## src/rtl/barrel_raster_sequencer.sv

```systemverilog
// Raster-order coordinate scheduler for the barrel projection output path.
// Issues (X, Y) one per accepted AXIS beat once the line buffer has filled,
// holds on downstream backpressure, pauses when the buffer runs low, and
// keeps frame/stall statistics.
module barrel_raster_sequencer #(
    parameter int unsigned out_width  = 1080,
    parameter int unsigned out_height = 960,
    parameter int unsigned coord_bits = 12
) (
    input  logic                  clk,
    input  logic                  reset,
    input  logic                  enable,
    input  logic                  clear_stats,
    input  logic                  Buf_Ready,
    input  logic                  Out_tReady,
    output logic [coord_bits-1:0] Coord_X,
    output logic [coord_bits-1:0] Coord_Y,
    output logic                  Coord_Valid,
    output logic                  Frame_Start,
    output logic                  Line_End,
    output logic                  Frame_Done,
    output logic                  busy,
    output logic [15:0]           frame_count,
    output logic [15:0]           stall_count,
    output logic                  underrun
);

    localparam logic [coord_bits-1:0] x_last    = coord_bits'(out_width - 1);
    localparam logic [coord_bits-1:0] y_last    = coord_bits'(out_height - 1);
    localparam logic [15:0]           stall_max = 16'hFFFF;

    typedef enum logic [2:0] {
        IDLE      = 3'd0,
        WAIT_FILL = 3'd1,
        RUN       = 3'd2,
        STALL     = 3'd3,
        DONE      = 3'd4
    } state_t;

    state_t                state;
    state_t                state_next;
    logic [coord_bits-1:0] x_next;
    logic [coord_bits-1:0] y_next;
    logic                  enter_stall;
    logic                  at_eol;
    logic                  at_last;

    assign at_eol  = (Coord_X == x_last);
    assign at_last = at_eol && (Coord_Y == y_last);

    // Next-state and coordinate advance; a beat only advances when accepted.
    always_comb begin
        state_next  = state;
        x_next      = Coord_X;
        y_next      = Coord_Y;
        enter_stall = 1'b0;
        unique case (state)
            IDLE: begin
                x_next = '0;
                y_next = '0;
                if (enable) begin
                    state_next = WAIT_FILL;
                end
            end
            WAIT_FILL: begin
                if (Buf_Ready) begin
                    state_next = RUN;
                end
            end
            RUN: begin
                if (Out_tReady) begin
                    if (at_last) begin
                        state_next = DONE;
                        x_next     = '0;
                        y_next     = '0;
                    end else begin
                        if (at_eol) begin
                            x_next = '0;
                            y_next = Coord_Y + coord_bits'(1);
                        end else begin
                            x_next = Coord_X + coord_bits'(1);
                        end
                        if (!Buf_Ready) begin
                            state_next  = STALL;
                            enter_stall = 1'b1;
                        end
                    end
                end
            end
            STALL: begin
                if (Buf_Ready) begin
                    state_next = RUN;
                end
            end
            DONE: begin
                state_next = enable ? WAIT_FILL : IDLE;
            end
            default: begin
                state_next = IDLE;
            end
        endcase
    end

    // State, coordinate and state-decoded output flops.
    always_ff @(posedge clk) begin
        if (reset) begin
            state       <= IDLE;
            Coord_X     <= '0;
            Coord_Y     <= '0;
            Coord_Valid <= 1'b0;
            Frame_Done  <= 1'b0;
            busy        <= 1'b0;
        end else begin
            state       <= state_next;
            Coord_X     <= x_next;
            Coord_Y     <= y_next;
            Coord_Valid <= (state_next == RUN);
            Frame_Done  <= (state_next == DONE);
            busy        <= (state_next != IDLE);
        end
    end

    // Frame/stall statistics; clear has priority over any same-cycle update.
    always_ff @(posedge clk) begin
        if (reset || clear_stats) begin
            frame_count <= '0;
            stall_count <= '0;
            underrun    <= 1'b0;
        end else begin
            if (state == DONE) begin
                frame_count <= frame_count + 16'd1;
            end
            if ((state == STALL) && (stall_count != stall_max)) begin
                stall_count <= stall_count + 16'd1;
            end
            if (enter_stall) begin
                underrun <= 1'b1;
            end
        end
    end

    assign Frame_Start = Coord_Valid && (Coord_X == '0) && (Coord_Y == '0);
    assign Line_End    = Coord_Valid && at_eol;

endmodule

```

## config.mk

```make
export PLATFORM = asap7
export DESIGN_NAME = barrel_raster_sequencer
export DESIGN_NICKNAME = d
export VERILOG_FILES = /design/src/rtl/barrel_raster_sequencer.sv
export SDC_FILE = /design/constraint.sdc
export NUM_CORES = 1
export LEC_CHECK = 0
export BUFFER_PORTS_ARGS = -buffer_cell BUFx2_ASAP7_75t_R
export CORE_MARGIN = 1
export CORE_UTILIZATION = 50
export CORNER = TC
export DETAILED_ROUTE_END_ITERATION = 6
export HOLD_SLACK_MARGIN = 15.0
export PLACE_DENSITY = 0.74
export SYNTH_ARGS = -nofsm -noshare
export SYNTH_HDL_FRONTEND = slang
export SYNTH_SLANG_ARGS = --single-unit
export TNS_END_PERCENT = 100
```

## constraint.sdc

```tcl
# times in ps, capacitances in fF
create_clock -name clk -period 440 [get_ports clk]
set_clock_uncertainty 5 [all_clocks]
set_input_delay 0 -clock clk [delete_from_list [all_inputs] [get_ports clk]]
set_output_delay 0 -clock clk [all_outputs]
set_load 5 [all_outputs]
```

## Yosys cells after proc, flatten, opt, wreduce, memory -nomap -nowiden

Cells that the tools add are included.

- Bits in registers: 63
- Input port bits: 6
- Output and inout port bits: 62
- Word-level logic and storage cells: 57

- Add/sub/neg operators: 4
- Eq/ne operators: 11
- Multiplexer cells: 19
- Reduce and logical (&&, ||, !) cells: 14

Operators by type and width:

| cell | number |
|---|---|
| 12-bit 2-to-1 mux | 6 |
| 12-bit case mux with 2 select lines | 2 |
| 16-bit by 1-bit adder with 16-bit output, second input constant | 2 |
| 12-bit by 1-bit adder with 12-bit output, second input constant | 2 |
| 12-bit logical NOT | 2 |
| 16-bit != test, second input constant | 1 |
| 3-bit 2-to-1 mux | 5 |
| 12-bit by 10-bit == test with 1-bit output, second input constant | 1 |
| 12-bit by 11-bit == test with 1-bit output, second input constant | 1 |
| 3-bit case mux with 4 select lines | 1 |
| 3-bit by 2-bit == test with 1-bit output, second input constant | 3 |
| 3-bit == test, second input constant | 2 |
| 1-bit logical AND | 5 |
| 1-bit 2-to-1 mux | 5 |
| 3-bit by 1-bit == test with 1-bit output, second input constant | 1 |
| 3-bit logical NOT | 1 |
| 3-bit != test, second input constant | 1 |
| 3-bit AND reduction | 1 |
| 3-bit nonzero test | 1 |
| 2-bit != test, second input constant | 1 |
| 2-bit AND reduction | 1 |
| 2-bit nonzero test | 1 |
| 2-bit OR reduction | 1 |
| 1-bit logical OR | 1 |

## Logic depth before layout (Yosys ltp)

Gate-level depths: netlist of run 1.

- Depth in word-level cells: 6
- Depth in mapped cells: 7
- Gate-level depth less buffers: 5

## Worst setup path before layout of run 1

OpenSTA, ideal clock, no wires.

- Path type: flip-flop to flip-flop
- From: reg stall_count[1]
- To: reg stall_count[2]
- Setup time: 6.8 ps
- Data arrival time: 287.2 ps
- Data required time: 428.2 ps
- Setup slack: 141.0 ps
- Cell stages (with the launch flop): 7
- Buffers on the path: 1
- Period minus slack after synthesis: 299.0 ps
- Cells stage by stage: DFFHQNx1 OR4x2 OR4x2 OAI21x1 BUFx6f OAI21x1 OA211x2

- Longest elaborated chain between the ends: 2
- Elaborated cells between the ends (all ways): 3
- Those cells by class: 1 x add/sub; 1 x eq/ne; 1 x reduce/logical

RTL lines:

| element | RTL line | RTL |
|---|---|---|
| start: declaration | 24 | `output logic [15:0] stall_count,` |
| start signal: assignment | 134 | `stall_count <= stall_count + 16'd1;` |
| parallel branches: the longest is 2 deep, another holds 16-bit by 1-bit adder with 16-bit output | n/a |  |

Several ways; the timed one is not identified.
A chain may end at the register's enable or synchronous reset.

## Worst setup path in the final report of run 1

- From: reg Coord_Y[8]
- To: out Frame_Start

- Longest elaborated chain between the ends: 2

RTL lines:

| element | RTL line | RTL |
|---|---|---|
| start: declaration | 17 | `output logic [coord_bits-1:0] Coord_Y,` |
| start signal: assignment | 116 | `Coord_Y <= y_next;` |
| 12-bit logical NOT | 142 | `assign Frame_Start = Coord_Valid && (Coord_X == '0) && (Coord_Y == '0);` |
| 1-bit logical AND | 142 |  |
| end: declaration | 19 | `output logic Frame_Start,` |

Every way passes these cells.

==> flow_summary_export.csv, run 1 <==
group,metric,value,unit
floorplanning,io_pins,68,
layout,post-route-cell-area,55.56,µm²
yosys,synth-seq-cells,62,
yosys,synthFlopType,"DFFHQNx1",
critical_path,critPathMaxStageDelay,80,ps
layout,antenna_cells,0,
yosys,ys_seq_area_frac,0.3839,
critical_path,crit_top_cell,"AND5x1",
timing,relSlewSlack,0.4290,
route,wirelength,930,µm
critical_path,cp_data_required_time,435,ps
timing,hold_violations,0,
critical_path,cp-start-kind,"flip-flop",
route,wl_m3,425,µm
power,p_per_area,5406,nW/µm²
yosys,async_flop_share,0,
layout,syn2layout_area_growth,17.99,%
timing,setup-tns-final,0,ps
critical_path,crit_buf_inv,1,
critical_path,crit_type,"flip-flop to output port",
place,dp_hpwl,687.5,µm
timing,slew_viol_final,0,
route,drt-m2-wl,378,µm
critical_path,path_cells,"AND4x1, AND5x1, AND5x1, AND5x1, BUFx2",
route,drt_iter0_markers,94,
critical_path,slowest_stage,"DFFHQNx1",
route,dr_total_vias,3599,
yosys,ys_types,27,
timing,period_minus_slack,344.0,ps
power,switching_power,0.07384,mW
global_route,grt_usage,0.08357,
global_route,grt_first_pass_wirelength,1508,µm
power,leakage,54.01,nW
floorplanning,die_w,11.70,µm
critical_path,end_kind,"output port",
route,avgRoutedWirePerCell,1.719,µm
place,placed_area,52.68,µm²
route,via_per_inst,6.652,
timing,rsz0062_at_grt,"no",
clocking,clock-sinks,62,
clocking,cts_tree,"built",
yosys,syn_inst,385,
place,dp_cells,505,
power,power.share.switching,0.2458,
clocking,path_clk_slew,29,ps
layout,drive_above_1_share,0.3907,
layout,final_cells,541,
critical_path,path_max_fanout,7,
floorplanning,rows,35,
timing,max_freq,2907,MHz
power,p_int,0.2265,mW
floorplanning,coreArea,91.34,µm²
global_route,grt_overflow,0,
route,drcViolationCount,0,
worst_hold_path,hp-class,"input pin to flip-flop",
run_status,status,"finished, final reports clean",
place,gp_congestion,0.5684,
place,port_buffers,67,
clocking,clock_latency,62,ps
timing,period_share,0.7818,
clocking,cts_buffer_depth,2,
yosys,synth_nets,391,
job,cap_viol_max_count,0,
floorplanning,start_util,0.5156,
power,ir_drop,1.402,mV
power,pwr-share-seq,0.564,
critical_path,arrival,339,ps
power,comb_power_share,0.088,
layout,nets,473,
floorplanning,die_h,11.70,µm
yosys,yosys_warnings,1,
floorplanning,die-area,137.0,µm²
timing,worst_pin_slew,182.7,ps
critical_path,crit_family,"simple AND/OR/NAND/NOR gates",
clocking,cts_inserted_buffers,9,
power,power,0.3004,mW
global_route,grt_max_degree,30,
route,drt_first_pass_iters,4,
route,m4_length,88,µm
clocking,h-tree-depth,3,
power,p_clk_frac,0.349,
yosys,avgSynthCellArea,0.1223,µm²
yosys,syn-cell-area,47.09,µm²
timing,setup_violations,0,
global_route,grt_pass1_vias,3394,
clocking,clockRootBuffer,"BUFx2",
route,ant_nets,0,
## through the flow
stage | hold slack, ps | setup slack, ps | util
after floorplan | -2.950 | 141.0 | -
after CTS | 16.89 | 97.48 | 0.6083
after global routing | 17.00 | 86.72 | 0.6083
final | 19.59 | 96.01 | 0.6083
after global placement | 24.93 | 110.8 | 0.5767
after detailed placement | 23.89 | 105.4 | 0.5767
## cell usage in the layout, fill, tap and decap left out
cell      count
BUFx2       101
OA21x2       13
NOR2x1       16
DFFHQNx1     62
AO221x1       1
BUFx10        2
OR4x1        13
OAI21x1      14
NAND2x1      13
AND4x1        7
OR4x2         2
OR2x2        13
OR3x1        22
OA211x2      18
INVx1        68
AND5x1        7
OR5x2         1
AND3x1       28
OR5x1         5
XNOR2x2      14
NOR3x1        6
AND2x2       19
AOI211x1      1
AO31x2        1
AOI21x1       9
AO21x1       15
## flip-flops by register name, summed over array words and instances, names as in the netlist
name	cells
Coord_Valid	1
Coord_X	12
Coord_Y	12
Frame_Done	1
busy	1
frame_count	16
stall_count	16
state	2
underrun	1
## path summary, 6_finish.rpt
kind                         from               to  slack [ps]  cells after the start
setup / recovery       Coord_Y[8]      Frame_Start          96                      5
hold / removal         Out_tReady         state[1]          20                      6
setup reg to reg       Frame_Done       Coord_Y[2]         105                      5
hold reg to reg   stall_count[15]  stall_count[15]          57                      1
## metal layers
layer / track usage / up-vias / share of wire
M7: 0 / - / 0
M6: 0 / 0 / 0
M5: 0.03226 / 0 / 0.041
M4: 0.02646 / 48 / 0.095
M3: 0.1525 / 204 / 0.46
M2: 0.1997 / 1878 / 0.41
M1: - / 1469 / -
## power groups by stage
| stage | registers [mW] | logic, mW | clock network, mW |
|---|---|---|---|
| detailed placement | 0.177 | 0.0233 | 0 |
| finish | 0.169 | 0.0264 | 0.105 |
| global placement | 0.177 | 0.0232 | 0 |
| floorplan | 0.175 | 0.0218 | 0 |
| CTS | 0.169 | 0.0263 | 0.106 |
| global route | 0.169 | 0.0275 | 0.112 |
## synth_stat cells, types with 14 or more instances
library cell / n / area, µm²
INVx1: 68 / 2.974
DFFHQNx1: 62 / 18.08
AND3x1: 28 / 2.449
OR3x1: 22 / 1.925
AND2x2: 19 / 1.662
OA211x2: 18 / 2.100
NOR2x1: 16 / 1.400
AO21x1: 15 / 1.312
BUFx2: 14 / 1.021
OAI21x1: 14 / 1.633
XNOR2x2: 14 / 2.245
## cell type report
| cell class | count | area, µm² |
|---|---|---|
| Sequential cell | 62 | 18.08 |
| Timing Repair Buffer | 88 | 6.415 |
| Fill cell | 527 | 35.78 |
| Tap cell | 70 | 2.041 |
| Multi-Input combinational cell | 238 | 24.70 |
| Clock buffer | 15 | 1.356 |
| Inverter | 68 | 2.974 |
## logic make-up (layout without fill, tap and decap cells)
logic type,Yosys count,count (layout),synth area share
xor+xnor,14,14,0.04768
simple gates,152,152,0.3074
flops,62,62,0.3839
buf+inv,85,171,0.09164
compound gates,72,72,0.1693
## worst reg2reg max path, stage delays in order, from the launching register on
cell and delay, ps:
DFFHQNx1 85, NAND2x1 52, NOR2x1 58, OA211x2 74
XNOR2x2 34, AND2x2 19
## repair_timing
item | CTS | global route
hold buffers | 21 | 0
gates resized for setup | 0 | 0
setup buffers | 0 | 0
endpoints found under the hold margin | 16 | 0
Power figures use the tool's default switching activity.
==> run 2: changes to the inputs <==
Clock period 440 ps to 345 ps, I/O delays scaled along.
==> run 2 against run 1 <==
Wire length down 0.32%; die area unchanged; critical endpoint unchanged; highest routed layer unchanged; critical path depth unchanged; clock power up 26%; register-to-register slack worse by 77 ps.
==> flow_summary_export.csv, run 2 (same netlist as run 1, synthesis figures left out) <==
group,metric,value,unit
critical_path,path_max_fanout,6,
route,drt_first_pass_iters,2,
critical_path,cp_data_required_time,340,ps
clocking,path_clk_slew,29,ps
route,dr_total_vias,3670,
layout,top_regs,"frame_count: 16 flops, stall_count: 16 flops",
floorplanning,die_h,11.70,µm
floorplanning,io_pins,68,
route,drcViolationCount,0,
power,p_per_area,6846,nW/µm²
timing,hold_violations,0,
critical_path,end_kind,"output port",
route,ant_nets,0,
timing,setup-tns-final,0,ps
global_route,grt_use_m3,0.1548,
floorplanning,die-area,137.0,µm²
floorplanning,die_w,11.70,µm
global_route,grt_first_pass_wirelength,1500,µm
critical_path,regToRegSetupSlack,27,ps
place,port_buffers,67,
global_route,grt_max_degree,30,
critical_path,arrival,328,ps
timing,max_freq,3007,MHz
timing,setup_violations,0,
route,wirelength,927,µm
layout,syn2layout_area_growth,18.64,%
layout,final_common_cell,"BUFx2",
layout,layout_common_cells,"BUFx2 (97), INVx1 (68), DFFHQNx1 (61)",
global_route,m4_usage,0.03527,
timing,period_share,0.9640,
route,drt_iter0_markers,64,
timing,relSlewSlack,0.4293,
critical_path,crit_type,"flip-flop to output port",
global_route,m2_usage,0.1859,
power,leakage,54.85,nW
clocking,cts_setup_buffers,0,
worst_hold_path,hp-class,"input pin to flip-flop",
critical_path,cp-start-kind,"flip-flop",
route,avgRoutedWirePerCell,1.707,µm
floorplanning,coreArea,91.34,µm²
clocking,clockRootBuffer,"BUFx2",
clocking,cts_buffer_depth,2,
timing,worst_pin_slew,182.6,ps
timing,rsz0062_at_grt,"no",
global_route,grt_usage,0.08230,
floorplanning,start_util,0.5156,
clocking,h-tree-depth,3,
clocking,clock-sinks,62,
place,dp_hpwl,691.4,µm
layout,drive_above_1_share,0.3953,
clocking,cts_inserted_buffers,9,
layout,nets,477,
job,cap_viol_max_count,0,
timing,period_minus_slack,332.6,ps
layout,fillers,512,
floorplanning,rows,35,
global_route,grt_busiest_layer,"M2",
layout,antenna_cells,0,
clocking,cts_tree,"built",
run_status,status,"finished, final reports clean",
clocking,clock_latency,62,ps
layout,finish.utilization,0.6117,
power,ir_drop,1.933,mV
route,via_per_inst,6.759,
place,gp_congestion,0.5822,
global_route,grt_pass1_vias,3454,
timing,slew_viol_final,0,
global_route,grt_overflow,0,
run 2: cell types whose count changed in the layout (fill, tap and decap cells not counted):
cell	delta
DFFHQNx1	-1
BUFx4f	+2
DFFHQNx2	+1
BUFx2	-4
BUFx3	+4
run 2: routing by layer:
| layer | routed length, µm | vias to the layer above | part of all wire |
|---|---|---|---|
| M5 | 39 | 0 | 0.042 |
| M4 | 98 | 52 | 0.11 |
| M3 | 424 | 218 | 0.46 |
| M6 | 0 | 0 | 0 |
| M7 | 0 | - | 0 |
| M2 | 364 | 1925 | 0.39 |
| M1 | - | 1475 | - |
run 2: what timing repair did:
item                                    in CTS  in global routing
gates resized for setup                      0                  1
hold buffers                                21                  0
endpoints found under the setup margin       0                  1
hold endpoints to repair                    16                  0
run 2: layout make-up:
class / count / area, µm² / share of cell area
clock buffer: 13 / 1.298 / 0.02323
inverter: 68 / 2.974 / 0.05324
multi-input combinational: 238 / 24.70 / 0.4421
sequential: 62 / 18.09 / 0.3239
tap: 70 / 2.041 / 0.03653
timing repair buffer: 92 / 6.765 / 0.1211
run 2: path summary, 6_finish.rpt:
| kind | from | end | cells after the start |
|---|---|---|---|
| max | Coord_Y[9] | Frame_Start | 5 |
| min | Out_tReady | state[1] | 6 |
| max reg2reg | state[0] | Coord_Y[5] | 5 |
| min reg2reg | stall_count[15] | stall_count[15] | 1 |
run 2: metrics by stage:
stage / area (µm²) / cells / setup WS [ps] / total power, mW / hold slack (ps)
after global routing: 55.87 / 543 / 4.269 / 0.3917 / 18.01
after detailed placement: 53.03 / 509 / 35.89 / 0.2556 / 23.66
after floorplan: 47.09 / 385 / 46.04 / 0.2515 / -2.950
final: 55.87 / 543 / 12.40 / 0.3825 / 20.93
after CTS: 55.86 / 543 / 6.165 / 0.3827 / 18.96
after global placement: 53.03 / 509 / 40.02 / 0.2554 / 23.55
run 2: power by group:
group,total (mW),internal [mW],switching (mW)
sequential,0.216,0.213,0.00228
clock,0.132,0.0607,0.0714
combinational,0.0347,0.0145,0.0201
run 2: worst max-delay path: stages (launching register included):
cell	delay, ps
DFFHQNx2	74
AND4x1	37
AND5x1	42
AND5x1	42
AND5x1	42
BUFx2	29
==> run 3: changes to the inputs <==
Settings changed: ABC_AREA set to 1.
==> run 3 against run 2 <==
Wire length fell by 0.86%; maximum frequency rose by 1.1%; clock-buffer cell count up 2; sequential power about the same; core utilization rose by 0.19 points; worst hold slack got worse by 0.52 ps; area after synthesis is 6.8% higher; first-iteration DRC count down 13%; register-to-register slack got worse by 11 ps; critical endpoint is now busy; largest cell class unchanged; highest routed layer unchanged.
==> flow_summary_export.csv, run 3 <==
group,metric,value,unit
clocking,clock-sinks,62,
layout,nets,525,
layout,syn2layout_area_growth,18.50,%
worst_hold_path,hold_depth,7,
global_route,grt_use_m3,0.1534,
route,drcViolationCount,0,
route,drt_iter0_markers,56,
place,gp_congestion,0.5343,
floorplanning,coreArea,97.10,µm²
route,ant_nets,0,
critical_path,reg2reg_depth,12,
clocking,cts_resized,0,
critical_path,end_kind,"flip-flop",
power,power,0.3935,mW
layout,antenna_cells,0,
clocking,cts_inserted_buffers,9,
yosys,ys_types,30,
power,p_int,0.2900,mW
critical_path,crit_type,"flip-flop to flip-flop",
clocking,cts_buffer_depth,2,
floorplanning,io_pins,68,
critical_path,arrival,374,ps
yosys,yosys.area_share.adder,0,
clocking,clock_latency,62,ps
global_route,grt_overflow,0,
power,pwr-share-seq,0.552,
yosys,synth_comb_area_leader,"simple AND/OR/NAND/NOR gates",
layout,final_common_cell,"BUFx2",
yosys,yosys_warnings,1,
critical_path,cp_data_required_time,390,ps
yosys,yosysMostFrequentCell,"INVx1",
yosys,synth-seq-cells,62,
route,avgRoutedWirePerCell,1.545,µm
layout,drive_above_1_share,0.3327,
clocking,h-tree-depth,3,
global_route,grt_first_pass_wirelength,1553,µm
critical_path,critPathMaxStageDelay,66,ps
layout,finish.utilization,0.6135,
floorplanning,rows,36,
yosys,avgSynthCellArea,0.1186,µm²
timing,max_freq,3040,MHz
layout,top_regs,"frame_count: 16 flops, stall_count: 16 flops",
power,leakage,54.56,nW
timing,setup-tns-final,0,ps
route,via_per_inst,6.077,
critical_path,cp-start-kind,"flip-flop",
power,ir_drop,2.444,mV
yosys,synthTopCellsByCount,"INVx1 (78), DFFHQNx1 (62), NAND2x1 (53), NOR2x1 (49), AND3x1 (26)",
worst_hold_path,min_to,"Coord_Valid",
critical_path,path_cells,"NAND2x1, NOR2x1, NAND2x1, NOR2x1, INVx1, NOR2x1, NOR2x1, INVx1, OA21x2, BUFx2, OAI21x1, BUFx2",
floorplanning,start_util,0.5177,
global_route,m2_usage,0.1826,
timing,period_minus_slack,328.9,ps
worst_hold_path,hp-class,"input pin to flip-flop",
critical_path,r2r_end,"busy",
power,comb_power_share,0.118,
power,power.share.switching,0.2629,
yosys,synthFlopType,"DFFHQNx1",
critical_path,crit_top_cell,"NOR2x1",
clocking,clockRootBuffer,"BUFx2",
floorplanning,die-area,144.6,µm²
global_route,grt_busiest_layer,"M2",
yosys,synth_xor_area_frac,0.03828,
global_route,m4_usage,0.02769,
job,cap_viol_max_count,0,
global_route,grt_max_degree,20,
route,drt_first_pass_iters,3,
yosys,synth-simple-area-share,0.3416,
clocking,path_clk_slew,29,ps
place,dp_slack,35.12,ps
critical_path,path_max_fanout,4,
worst_hold_path,holdCritStartpoint,"enable",
timing,period_share,0.9535,
yosys,async_flop_share,0,
timing,hold_violations,0,
yosys,syn_inst,424,
critical_path,regToRegSetupSlack,16,ps
yosys,synth_compound_area_frac,0.1598,
timing,slew_viol_final,0,
yosys,synth_top_area_frac,0.3596,
timing,setup_ws,16.06,ps
timing,worst_pin_slew,158.2,ps
power,p_per_area,6605,nW/µm²
clocking,cts_tree,"built",
layout,layout_common_cells,"BUFx2 (102), INVx1 (78), DFFHQNx1 (62)",
critical_path,reg2reg_from,"Coord_X[8]",
route,dr_total_vias,3616,
power,p_clk_frac,0.330,
place,dp_hpwl,703.8,µm
global_route,grt_usage,0.08028,
floorplanning,die_w,12.03,µm
run_status,status,"finished, final reports clean",
global_route,grt_pass1_vias,3478,
yosys,yosysTopAreaCell,"DFFHQNx1",
power,switching_power,0.1035,mW
yosys,synth_area_leaders,"DFFHQNx1 (36%), NAND2x1 (9.2%), NOR2x1 (8.5%), INVx1 (6.8%), AOI21x1 (5.3%)",
place,port_buffers,67,
floorplanning,die_h,12.03,µm
timing,rsz0062_at_grt,"no",
timing,relSlewSlack,0.5056,
yosys,ys_seq_area_frac,0.3596,
timing,setup_violations,0,
route,wirelength,919,µm
yosys,syn-cell-area,50.27,µm²
yosys,synth_nets,430,
critical_path,slowest_stage,"DFFHQNx1",
run 3: changes by cell type after synthesis, moves of 6 or more:
| cell | previous run | this run |
|---|---|---|
| OA211x2 | 18 | 7 |
| INVx1 | 68 | 78 |
| INVx2 | 0 | 9 |
| OR3x1 | 22 | 6 |
| NAND3x1 | 0 | 6 |
| AOI21x1 | 9 | 23 |
| XOR2x2 | 0 | 12 |
| BUFx2 | 14 | 6 |
| OR4x1 | 13 | 1 |
| NOR2x1 | 16 | 49 |
| OR2x2 | 13 | 2 |
| XNOR2x2 | 14 | 0 |
| NAND2x1 | 13 | 53 |
run 3: cells by family after synthesis:
group / Yosys count
simple gates: 180
buf+inv: 98
flops: 62
compound gates: 72
xor+xnor: 12
run 3: timing repair:
action | in CTS | in global routing
hold buffers | 23 | 0
setup buffers | 0 | 1
setup endpoints to repair | 0 | 1
endpoints found under the hold margin | 41 | 0
run 3: metrics by stage:
stage / std cells / hold slack (ps) / area, µm²
after global placement: 556 / 24.54 / 56.50
after CTS: 594 / 18.15 / 59.49
after detailed placement: 556 / 26.04 / 56.50
after floorplan: 424 / -2.230 / 50.27
after global routing: 595 / 17.33 / 59.57
final: 595 / 20.41 / 59.57
run 3: cell type report:
| type | count | area, µm² |
|---|---|---|
| fillers | 539 | 37.53 |
| multi-input cells | 264 | 27.13 |
| flip-flops and latches | 62 | 18.08 |
| repair buffers | 94 | 6.911 |
| inverters | 88 | 4.039 |
| well taps | 72 | 2.100 |
| clock buffers | 15 | 1.312 |
run 3: worst max path at each step:
stage | to | from | depth (start not counted) | slack, ps
floorplan | stall_count[11] | stall_count[0] | 9 | 44
CTS | busy | Coord_Y[0] | 11 | 9
global placement | stall_count[11] | stall_count[0] | 8 | 41
detailed placement | stall_count[13] | stall_count[0] | 8 | 35
finish | busy | Coord_X[8] | 12 | 16
global route | busy | Coord_X[8] | 12 | 0.8
run 3: routing by layer:
| metal | up-vias | wire length (µm) |
|---|---|---|
| M1 | 1514 | - |
| M4 | 36 | 85 |
| M5 | 0 | 29 |
| M2 | 1905 | 370 |
| M7 | - | 0 |
| M3 | 161 | 434 |
| M6 | 0 | 0 |
run 3: power groups by stage:
| stage | clock network, mW | registers, mW | logic [mW] |
|---|---|---|---|
| 2_1_floorplan | 0 | 0.226 | 0.0360 |
| 3_3_place_gp | 0 | 0.227 | 0.0409 |
| 3_5_place_dp | 0 | 0.227 | 0.0410 |
| 4_1_cts | 0.131 | 0.217 | 0.0459 |
| 5_1_grt | 0.138 | 0.217 | 0.0486 |
| 6_report | 0.130 | 0.217 | 0.0465 |
run 3: critical path, delay by kind of cell, from the launching register on:
| kind | cells | cell delay, ps |
|---|---|---|
| compound gates | 2 | 38 |
| flops | 1 | 66 |
| buf+inv | 4 | 75 |
| simple gates | 6 | 132 |
